==> config.mk <==
export PLATFORM = asap7
export DESIGN_NAME = decode_seq
export DESIGN_NICKNAME = d
export VERILOG_FILES = /design/src/rtl/decode_seq_pkg.sv /design/src/rtl/decode_seq_nextpc.sv /design/src/rtl/decode_seq.sv
export SDC_FILE = /design/constraint.sdc
export NUM_CORES = 1
export LEC_CHECK = 0
export ABC_AREA = 1
export BUFFER_PORTS_ARGS = -buffer_cell BUFx2_ASAP7_75t_R
export CORE_UTILIZATION = 35
export CORNER = TC
export CTS_CLUSTER_SIZE = 40
export DETAILED_ROUTE_END_ITERATION = 8
export GPL_TIMING_DRIVEN = 1
export PLACE_DENSITY = 0.55
export SYNTH_ARGS = -nofsm -noshare
export SYNTH_HDL_FRONTEND = slang
export SYNTH_SLANG_ARGS = --single-unit
==> constraint.sdc <==
# times in ps, capacitances in fF
create_clock -name clk -period 820 [get_ports clk]
set_input_delay 41 -clock clk [delete_from_list [all_inputs] [get_ports clk]]
set_output_delay 41 -clock clk [all_outputs]
set_load 1 [all_outputs]
==> src/rtl/decode_seq_pkg.sv <==
// Shared opcodes, writeback selects and FSM state encodings for the sequencer.
// Paired opcodes compare ir[15:12]; ir[11] then selects the 2-word immediate form.
package decode_seq_pkg;

    localparam logic [4:0] OPC_NOP  = 5'b00000;
    localparam logic [3:0] OPC_LSx  = 4'b0001;
    localparam logic [3:0] OPC_ADD  = 4'b0010;
    localparam logic [3:0] OPC_SUB  = 4'b0011;
    localparam logic [3:0] OPC_MOV  = 4'b0100;
    localparam logic [3:0] OPC_MAS  = 4'b0101;
    localparam logic [4:0] OPC_JMPR = 5'b01100;
    localparam logic [4:0] OPC_JMPI = 5'b01101;
    localparam logic [4:0] OPC_RTN  = 5'b01110;
    localparam logic [4:0] OPC_CALL = 5'b01111;
    localparam logic [3:0] OPC_CMP  = 4'b1000;
    localparam logic [4:0] OPC_STP  = 5'b11111;

    localparam logic [2:0] WB_RS  = 3'b000;
    localparam logic [2:0] WB_PC  = 3'b001;
    localparam logic [2:0] WB_N   = 3'b010;
    localparam logic [2:0] WB_ALU = 3'b100;
    localparam logic [2:0] WB_MAS = 3'b101;

    typedef enum logic [1:0] {
        ST_FETCH = 2'd0,
        ST_EXEC  = 2'd1,
        ST_HALT  = 2'd2
    } state_t;

    typedef struct packed {
        logic       rd_wen;
        logic       push_up;
        logic       move_fp;
        logic [2:0] wb_sel;
    } strobe_t;

endpackage

==> src/rtl/decode_seq_nextpc.sv <==
// Combinational decode of one instruction word: next pc, halt request and
// the register-file / stack strobes it implies.
module decode_seq_nextpc
    import decode_seq_pkg::*;
#(
    parameter int W      = 16,
    parameter int SKIP_W = 2
) (
    input  logic [W-1:0] ir,
    input  logic [W-1:0] nr,
    input  logic [W-1:0] pc,
    input  logic [W-1:0] rddata,
    input  logic         cond,
    output logic [W-1:0] next_pc,
    output logic         halt_req,
    output logic         rd_wen,
    output logic         push_up,
    output logic         move_fp,
    output logic [2:0]   wb_sel
);

    logic [4:0]   op;
    logic [3:0]   grp;
    logic [W-1:0] pc1;
    logic [W-1:0] seq;
    logic [W-1:0] skip;
    logic         unused_ir;
    strobe_t      s;

    assign op        = ir[15:11];
    assign grp       = ir[15:12];
    assign pc1       = pc + W'(1);
    assign seq       = pc1 + W'(ir[11]);
    assign skip      = seq + W'(ir[SKIP_W-1:0]);
    assign unused_ir = ^ir;

    always_comb begin
        s        = '0;
        next_pc  = pc1;
        halt_req = 1'b0;
        unique case (1'b1)
            op == OPC_NOP: next_pc = pc1;
            grp == OPC_LSx,
            grp == OPC_ADD,
            grp == OPC_SUB: begin
                next_pc  = seq;
                s.rd_wen = 1'b1;
                s.wb_sel = WB_ALU;
            end
            grp == OPC_MOV: begin
                next_pc  = seq;
                s.rd_wen = 1'b1;
                s.wb_sel = ir[11] ? WB_N : WB_RS;
            end
            grp == OPC_MAS: begin
                next_pc  = seq;
                s.rd_wen = 1'b1;
                s.wb_sel = WB_MAS;
            end
            op == OPC_JMPR: next_pc = rddata;
            op == OPC_JMPI: next_pc = nr;
            op == OPC_CALL: begin
                next_pc   = nr;
                s.push_up = 1'b1;
                s.rd_wen  = 1'b1;
                s.wb_sel  = WB_PC;
            end
            op == OPC_RTN: begin
                next_pc   = rddata;
                s.move_fp = 1'b1;
                s.push_up = 1'b1;
            end
            grp == OPC_CMP: next_pc = cond ? skip : pc1;
            // STP and every unassigned opcode park the core on this pc
            default: begin
                next_pc  = pc;
                halt_req = 1'b1;
            end
        endcase
    end

    assign rd_wen  = s.rd_wen;
    assign push_up = s.push_up;
    assign move_fp = s.move_fp;
    assign wb_sel  = s.wb_sel;

endmodule

==> src/rtl/decode_seq.sv <==
// Instruction sequencer: owns pc, runs the FETCH/EXEC/HALT loop and
// registers the one-cycle strobes produced by the decoder.
module decode_seq
    import decode_seq_pkg::*;
#(
    parameter int           W        = 16,
    parameter int           SKIP_W   = 2,
    parameter logic [W-1:0] RESET_PC = '0
) (
    input  logic         clk,
    input  logic         reset,
    input  logic [W-1:0] instr,
    input  logic [W-1:0] N,
    input  logic         mem_valid,
    input  logic         cond,
    input  logic [W-1:0] rddata,
    input  logic         run,
    output logic         fetch_req,
    output logic [W-1:0] instr_addr1,
    output logic [W-1:0] instr_addr2,
    output logic [W-1:0] pc,
    output logic         rd_wen,
    output logic         push_up,
    output logic         move_fp,
    output logic [2:0]   wb_sel,
    output logic         halted
);

    state_t       state;
    logic [W-1:0] pc_q;
    logic [W-1:0] ir;
    logic [W-1:0] nr;
    logic         fetch_q;
    logic         halted_q;
    strobe_t      stb_q;
    strobe_t      dec_stb;
    logic [W-1:0] dec_ir;
    logic [W-1:0] next_pc;
    logic         halt_req;

    // Strobes are captured as EXEC is entered, so decode the word on the bus
    // during FETCH and the latched word during EXEC.
    assign dec_ir = (state == ST_EXEC) ? ir : instr;

    decode_seq_nextpc #(
        .W      (W),
        .SKIP_W (SKIP_W)
    ) u_nextpc (
        .ir       (dec_ir),
        .nr       (nr),
        .pc       (pc_q),
        .rddata   (rddata),
        .cond     (cond),
        .next_pc  (next_pc),
        .halt_req (halt_req),
        .rd_wen   (dec_stb.rd_wen),
        .push_up  (dec_stb.push_up),
        .move_fp  (dec_stb.move_fp),
        .wb_sel   (dec_stb.wb_sel)
    );

    always_ff @(posedge clk) begin
        if (reset) begin
            state    <= ST_FETCH;
            pc_q     <= RESET_PC;
            ir       <= '0;
            nr       <= '0;
            fetch_q  <= 1'b0;
            halted_q <= 1'b0;
            stb_q    <= '0;
        end else begin
            stb_q <= '0;
            unique case (state)
                ST_FETCH: begin
                    fetch_q <= 1'b1;
                    if (fetch_q && mem_valid) begin
                        ir      <= instr;
                        nr      <= N;
                        fetch_q <= 1'b0;
                        stb_q   <= dec_stb;
                        state   <= ST_EXEC;
                    end
                end
                ST_EXEC: begin
                    if (halt_req) begin
                        halted_q <= 1'b1;
                        state    <= ST_HALT;
                    end else begin
                        pc_q    <= next_pc;
                        fetch_q <= 1'b1;
                        state   <= ST_FETCH;
                    end
                end
                ST_HALT: begin
                    if (run) begin
                        pc_q     <= pc_q + W'(1);
                        halted_q <= 1'b0;
                        fetch_q  <= 1'b1;
                        state    <= ST_FETCH;
                    end
                end
                default: state <= ST_FETCH;
            endcase
        end
    end

    assign fetch_req   = fetch_q;
    assign pc          = pc_q;
    assign instr_addr1 = pc_q;
    assign instr_addr2 = pc_q + W'(1);
    assign rd_wen      = stb_q.rd_wen;
    assign push_up     = stb_q.push_up;
    assign move_fp     = stb_q.move_fp;
    assign wb_sel      = stb_q.wb_sel;
    assign halted      = halted_q;

endmodule

==> results of run 1 <==
==> cell type report <==
type	count	area (µm²)	share of cell area
multi-input cells	414	45.3	0.602
flip-flops and latches	49	14.3	0.190
repair buffers	108	7.89	0.105
inverters	78	3.76	0.0501
well taps	100	2.92	0.0388
clock buffers	5	0.510	0.00679
clock inverters	3	0.510	0.00679
==> power groups by stage <==
stage	sequential (mW)	combinational (mW)	clock, mW
floorplan	0.0819	0.0490	0
global placement	0.0830	0.0580	0
detailed placement	0.0830	0.0585	0
CTS	0.0799	0.0593	0.0422
global route	0.0801	0.0621	0.0444
finish	0.0799	0.0592	0.0414
==> layout by cell type, fill, tap and decap left out, types with 9 or more instances in the layout <==
| cell | synthesis | final |
|---|---|---|
| XOR2x2 | 14 | 14 |
| OA211x2 | 19 | 19 |
| NAND2x2 | 10 | 10 |
| OR3x1 | 16 | 16 |
| AND2x2 | 19 | 19 |
| OAI21x1 | 31 | 31 |
| INVx2 | 15 | 15 |
| NOR2x1 | 51 | 51 |
| NAND3x1 | 9 | 9 |
| DFFHQNx1 | 49 | 49 |
| NAND2x1 | 68 | 68 |
| OA21x2 | 44 | 44 |
| NOR2x2 | 12 | 12 |
| AOI21x1 | 32 | 32 |
| AND3x1 | 9 | 9 |
| BUFx2 | 33 | 107 |
| INVx1 | 60 | 60 |
| AO21x1 | 33 | 33 |
| NOR3x1 | 11 | 11 |
==> how the worst min path moves through the flow <==
stage           endpoint  cells past startpoint  slack (ps)  startpoint
2_1_floorplan     ir[11]                      1          52   instr[11]
3_3_place_gp   fetch_req                      1          62   fetch_req
3_5_place_dp   fetch_req                      1          63   fetch_req
4_1_cts           ir[11]                      2         0.3   instr[11]
5_1_grt           nr[15]                      2           3       N[15]
6_report        state[1]                      3           6         run
==> worst min-delay path: stages <==
cell and delay, ps:
BUFx2 16, OA21x2 21, NOR2x1 8
==> cell families (layout without fill, tap and decap cells) <==
logic type	after synthesis	after routing
AOI/OAI and AO/OA	177	177
xor gates and xnor gates	17	17
adders and majority gates	1	1
buffers and inverters	118	194
DFF	49	49
and+or+nand+nor	219	219
==> registers in the layout, summed over array words and instances (netlist names), 2 cells and up <==
signal / cells
instr_addr1: 16
ir: 7
nr: 16
state: 2
wb_sel: 3
==> per-layer routing <==
layer | up-vias | routed length, µm
M3 | 266 | 805
M6 | 0 | 0
M1 | 2056 | -
M5 | 0 | 48
M7 | - | 0
M4 | 55 | 134
M2 | 2814 | 698
==> timing repair <==
action	CTS	global route
hold buffers	7	1
gates resized for setup	0	0
endpoints found under the hold margin	7	1
==> stage by stage <==
step | instance area (µm²) | power [mW] | setup slack [ps]
floorplan | 66.7 | 0.131 | 364
global placement | 73.5 | 0.141 | 286
detailed placement | 73.5 | 0.142 | 282
CTS | 75.1 | 0.181 | 277
global route | 75.1 | 0.187 | 252
finish | 75.1 | 0.181 | 275
==> out/summary.json, run 1 <==
{
  "status": {
    "outcome": "finished clean"
  },
  "place": {
    "dp.final_hpwl_mm": 1.32,
    "io_buffers": 99,
    "gp_congestion": 0.561,
    "dpl.cell_count": 741
  },
  "power_and_ir_drop": {
    "power.clock.fraction": 0.229,
    "p_switching_mw": 0.0644,
    "combPwrFrac": 0.328,
    "switching_share": 0.357,
    "cellPowerDensity_nw_per_um2": 2400,
    "worst_ir_drop_vdd_v": 0.000904,
    "total_leakage_power_nw": 68.1,
    "share_seq_of_total_power": 0.443,
    "internal-power_mw": 0.116
  },
  "finish": {
    "num_antenna_cells": 0,
    "final_layout_size_suffix_gt1_frac": 0.399,
    "syn2layout_area_growth_pct": 12.7,
    "final-instance-count-excl-fill": 757,
    "finalNetCount": 710,
    "utilization": 0.404,
    "fillers": 988
  },
  "critical_path": {
    "worst_setup_path_end_kind": "register",
    "critical_path.max_fanout": 17,
    "r2r.worst_path.cells": 12,
    "timing.critical_path.slowest_cell_delay_ps": 88,
    "timing.critical_path.from_type": "register",
    "crit_end": "instr_addr1[0]",
    "worst-path-stages": 12,
    "startpoint": "state[0]",
    "slowest_stage": "DFFHQNx1",
    "r2r_slack_ps": 275,
    "worst-endpoint-required_ps": 868,
    "regToRegEndpoint": "instr_addr1[0]",
    "worst-endpoint-arrival_ps": 593,
    "r2r_start": "state[0]",
    "crit_buf_inv": 2,
    "critical_path_start_end_classification": "reg2reg",
    "crit_path_cell_trace": "INVx4, NAND2x2, NAND2x1, OAI21x1, NOR2x1, AND3x1, OR5x1, OAI21x1, NOR2x2, INVx4, OR3x1, AOI21x1",
    "critical-path-top-delay-family": "simple AND/OR/NAND/NOR gates"
  },
  "grt": {
    "grt-ovfl-total": 0,
    "top_usage_layer": "M2",
    "grt_use_total": 0.0833,
    "grtUsagem2": 0.195,
    "first_pass_grt_wire_length_mm": 2.60,
    "grt_start_max_net_pins": 38,
    "vias_in_the_first_global_route": 4904,
    "globalRoutem3Util": 0.167,
    "grt_util_m4": 0.0240
  },
  "synthesis": {
    "synth_top_cells_by_area": "DFFHQNx1 (21%), NAND2x1 (8.9%), OA21x2 (6.7%)",
    "synth_simple_gate_area_share": 0.342,
    "synth_comb_area_leader": "simple AND/OR/NAND/NOR gates",
    "synthMostInstantiatedCell": "NAND2x1",
    "synth.net_count": 635,
    "synthAdderAreaFrac": 0.00306,
    "most_used_standard_cells_in_the_synthesized_netlist": "NAND2x1 (68), INVx1 (60), NOR2x1 (51)",
    "seq_area_frac_synth": 0.214,
    "synth_seq_cells": 49,
    "fraction_of_synthesized_cell_area_taken_by_the_top_area_cell_type": 0.214,
    "synth_area_leader_cell": "DFFHQNx1",
    "mappedNetlistArea_um2": 66.7,
    "syn_avg_cell_area_um2": 0.115,
    "synth_top_flop_cell": "DFFHQNx1",
    "synth_instances": 581,
    "post_synth_xor_area_fraction": 0.0411,
    "ys_warn_count": 1,
    "asyncSetResetFlopFracSynth": 0,
    "synth_compound_gate_area_share": 0.292,
    "yosysUniqueCellTypes": 39
  },
  "cts": {
    "clockBufferDepth": 2,
    "clk_root_buffer_cell": "BUFx4",
    "cts.sinks": 49,
    "clk_pin_slew_ps": 32,
    "post_cts_setup_repair_buffer_count": 0,
    "htreeDepth": 2,
    "cts_inserted_buffers": 5,
    "clkLatencyLatePin_ps": 62,
    "tritoncts": "built"
  },
  "timing": {
    "maxSlewViolCount": 0,
    "maxSlewHeadroom": 0.422,
    "setup_viol": 0,
    "grt_setup_unrepaired": "no",
    "maxClockFrequency_ghz": 1.84,
    "finalCritPeriodShare": 0.664,
    "setup_tns_ps": 0,
    "final_period_minus_worst_setup_slack_ps": 545,
    "fin_skew_ps": 4.18,
    "whs_ps": 5.89,
    "final_hold_viol_count": 0,
    "worst_margin_pin_slew_ps": 185
  },
  "detailed_routing": {
    "drt.antenna.violating_nets": 0,
    "remaining_drc_errors": 0,
    "routed_wirelength_mm": 1.69,
    "via_count": 5191,
    "post_drt_via_cell_ratio": 6.86,
    "starting_drc_count_in_detailed_routing": 50,
    "route.detailed.wl_per_inst_um": 2.23,
    "detailedRoute.firstPassIterationCount": 2
  },
  "floorplanning": {
    "die-width_um": 15.8,
    "starting_density_of_the_core": 0.359,
    "core.rowCount": 50,
    "die_y_um": 15.8,
    "fp.coreArea_um2": 186,
    "design.die.area_um2": 250,
    "io-pin-count": 109
  },
  "hold_path": {
    "hold_class": "in2reg"
  },
  "run": {
    "timing.max_cap.violations": 0
  }
}
Note: power is estimated with default switching activity, not from simulation.
==> run 2, diff against run 1 <==
Clock period 820 ps to 530 ps, I/O delays scaled along.
==> run 2 against run 1 <==
Worst setup slack worse by 240 ps. Via count up 1.8%. Sequential power up 54%. Utilization up 1.2 points. Clock power up 48%. Fmax up 10%. Non-clock buffer count up 31. Largest power group unchanged. Total power up 56%. Worst hold slack worse by 1.7 ps. Global-route usage down 0.079 points. Final cell count up 4.1%. Clock skew up 0.13 ps.
==> out/summary.json, run 2 (synthesized netlist as in run 1, its figures left out) <==
{
  "cts": {
    "clk_pin_slew": {"value": 31, "unit": "ps", "change": "about the same"},
    "clk_root_buffer_cell": "BUFx4",
    "cts.sinks": {"value": 49, "change": "unchanged"},
    "tritoncts": "built",
    "post_cts_resize_count": {"value": 0, "change": "unchanged"},
    "htreeDepth": {"value": 2, "change": "unchanged"},
    "cts_inserted_buffers": {"value": 5, "change": "unchanged"},
    "post_cts_setup_repair_buffer_count": {"value": 0, "change": "unchanged"},
    "ctsHoldBuffers": {"value": 24, "change": "+17"},
    "clockBufferDepth": {"value": 2, "change": "unchanged"},
    "clkLatencyLatePin": {"value": 61, "unit": "ps", "change": "about the same"}
  },
  "power_and_ir_drop": {
    "share_seq_of_total_power": {"value": 0.439, "change": "-0.004"},
    "total_leakage_power": {"value": 71.0, "unit": "nW", "change": "+4.2%"},
    "cellPowerDensity": {"value": 3630, "unit": "nW/µm²", "change": "+51%"},
    "worst_ir_drop_vdd": {"value": 0.00125, "unit": "V", "change": "+39%"},
    "p_switching": {"value": 0.0972, "unit": "mW", "change": "+51%"},
    "internal-power": {"value": 0.184, "unit": "mW", "change": "+58%"},
    "power.clock.fraction": {"value": 0.218, "change": "-0.011"},
    "switching_share": {"value": 0.346, "change": "-0.0107"},
    "combPwrFrac": {"value": 0.342, "change": "+0.014"}
  },
  "detailed_routing": {
    "via_count": {"value": 5285, "change": "+1.8%"},
    "drt.antenna.violating_nets": {"value": 0, "change": "unchanged"},
    "starting_drc_count_in_detailed_routing": {"value": 63, "change": "+26%"},
    "remaining_drc_errors": {"value": 0, "change": "unchanged"},
    "route.detailed.wl_per_inst": {"value": 2.15, "unit": "µm", "change": "-3.5%"},
    "routed_wirelength": {"value": 1.70, "unit": "mm", "change": "+0.47%"},
    "detailedRoute.firstPassIterationCount": {"value": 3, "change": "+1"},
    "post_drt_via_cell_ratio": {"value": 6.71, "change": "-2.2%"}
  },
  "finish": {
    "most-common-layout-cells": "BUFx2 (130), NAND2x1 (68), INVx1 (60), NOR2x1 (51), DFFHQNx1 (49)",
    "finalNetCount": {"value": 741, "change": "+4.4%"},
    "num_antenna_cells": {"value": 0, "change": "unchanged"},
    "final_layout_size_suffix_gt1_frac": {"value": 0.426, "change": "+0.0271"},
    "final_common_cell": "BUFx2",
    "fillers": {"value": 1005, "change": "+1.7%"},
    "syn2layout_area_growth_pct": 16.0
  },
  "timing": {
    "maxSlewViolCount": {"value": 0, "change": "unchanged"},
    "setup_viol": {"value": 0, "change": "unchanged"},
    "maxClockFrequency": {"value": 2.02, "unit": "GHz", "change": "+10%"},
    "fin_skew": {"value": 4.31, "unit": "ps", "change": "+0.128 ps"},
    "worst_margin_pin_slew": {"value": 164, "unit": "ps", "change": "-20.5 ps"},
    "setup_tns": {"value": 0, "unit": "ps", "change": "unchanged"},
    "finalCritPeriodShare": {"value": 0.934, "change": "+0.270"},
    "final_hold_viol_count": {"value": 0, "change": "unchanged"},
    "maxSlewHeadroom": {"value": 0.486, "change": "+0.0642"},
    "grt_setup_unrepaired": "no",
    "final_period_minus_worst_setup_slack": {"value": 495, "unit": "ps", "change": "-49.9 ps"},
    "final.setup.worst_slack": {"value": 35.0, "unit": "ps", "change": "-240 ps"}
  },
  "status": {
    "outcome": "finished clean"
  },
  "floorplanning": {
    "starting_density_of_the_core": {"value": 0.359, "change": "unchanged"},
    "die-width": {"value": 15.8, "unit": "µm", "change": "unchanged"},
    "io-pin-count": {"value": 109, "change": "unchanged"},
    "core.rowCount": {"value": 50, "change": "unchanged"},
    "design.die.area": {"value": 250, "unit": "µm²", "change": "unchanged"},
    "die_y": {"value": 15.8, "unit": "µm", "change": "unchanged"},
    "fp.coreArea": {"value": 186, "unit": "µm²", "change": "unchanged"}
  },
  "place": {
    "gp_congestion": {"value": 0.558, "change": "-0.52%"},
    "io_buffers": {"value": 99, "change": "unchanged"},
    "dp_worst_setup_slack": {"value": 41.2, "unit": "ps", "change": "-241 ps"},
    "dp.final_hpwl": {"value": 1.31, "unit": "mm", "change": "-0.55%"}
  },
  "grt": {
    "first_pass_grt_wire_length": {"value": 2.59, "unit": "mm", "change": "-0.42%"},
    "grt_start_max_net_pins": {"value": 27, "change": "-29%"},
    "vias_in_the_first_global_route": {"value": 5057, "change": "+3.1%"},
    "grt_use_total": {"value": 0.0825, "change": "-0.000791"},
    "grt-ovfl-total": {"value": 0, "change": "unchanged"}
  },
  "critical_path": {
    "worst-endpoint-required": {"value": 579, "unit": "ps", "change": "-289 ps"},
    "worst-endpoint-arrival": {"value": 544, "unit": "ps", "change": "-49 ps"},
    "worst_setup_path_end_kind": "register",
    "timing.critical_path.from_type": "register",
    "critical_path_start_end_classification": "reg2reg",
    "critical_path.max_fanout": {"value": 7, "change": "-10"}
  },
  "run": {
    "timing.max_cap.violations": {"value": 0, "change": "unchanged"}
  },
  "hold_path": {
    "hold_class": "in2reg"
  }
}
[run 2: changes by cell type in the layout (fill, tap and decap cells not counted), sizes merged]
cell | previous run | this run
BUF | 113 | 145
CKINVDC | 1 | 0
[run 2: power groups by stage]
stage	combinational [mW]	sequential, mW	clock [mW]
3_5_place_dp	0.0926	0.128	0
3_3_place_gp	0.0922	0.128	0
6_report	0.0962	0.123	0.0613
4_1_cts	0.0958	0.123	0.0629
2_1_floorplan	0.0758	0.127	0
5_1_grt	0.101	0.124	0.0656
[run 2: layer usage]
metal	global-route usage	vias up	routed length, µm
M6	0	0	0
M7	0	-	0
M3	0.164	258	796
M2	0.191	2845	705
M1	-	2118	-
M4	0.0251	64	132
M5	0.0203	0	61
[run 2: area by class of cell]
type / instances / area, µm² / area share
Multi-Input combinational cell: 414 / 45.3 / 0.585
Sequential cell: 49 / 14.3 / 0.185
Timing Repair Buffer: 139 / 10.3 / 0.134
Inverter: 78 / 3.76 / 0.0486
Tap cell: 100 / 2.92 / 0.0377
Clock buffer: 6 / 0.583 / 0.00754
Clock inverter: 2 / 0.175 / 0.00226
[run 2: worst max-delay path: stages (launching register included)]
cell	delay, ps
DFFHQNx1	93
INVx2	27
NOR3x1	23
NOR2x1	20
XOR2x2	41
NOR2x1	17
FAx1	34
AOI21x1	33
NAND2x2	30
NOR2x2	25
NAND2x2	22
NOR2x2	25
AND2x4	28
OA21x2	24
NOR2x1	11
OAI21x1	11
AOI21x1	12
[run 2: worst paths after layout]
check                           startpoint         endpoint  slack [ps]  cells past startpoint
worst max register to register    state[1]  instr_addr1[11]          35                     16
worst min-delay path                 N[14]           nr[14]           4                      3
worst max-delay path              state[1]  instr_addr1[11]          35                     16
worst min register to register   fetch_req        fetch_req          60                      1
[run 2: through the flow]
step	total power [mW]	hold WS, ps	utilization	cells	cell area (µm²)
floorplan	0.203	37.3	-	581	66.7
global placement	0.220	53.9	0.400	750	74.4
detailed placement	0.221	54.0	0.400	750	74.4
CTS	0.282	0.586	0.414	782	76.9
global route	0.290	0.492	0.416	788	77.3
finish	0.281	4.22	0.416	788	77.3
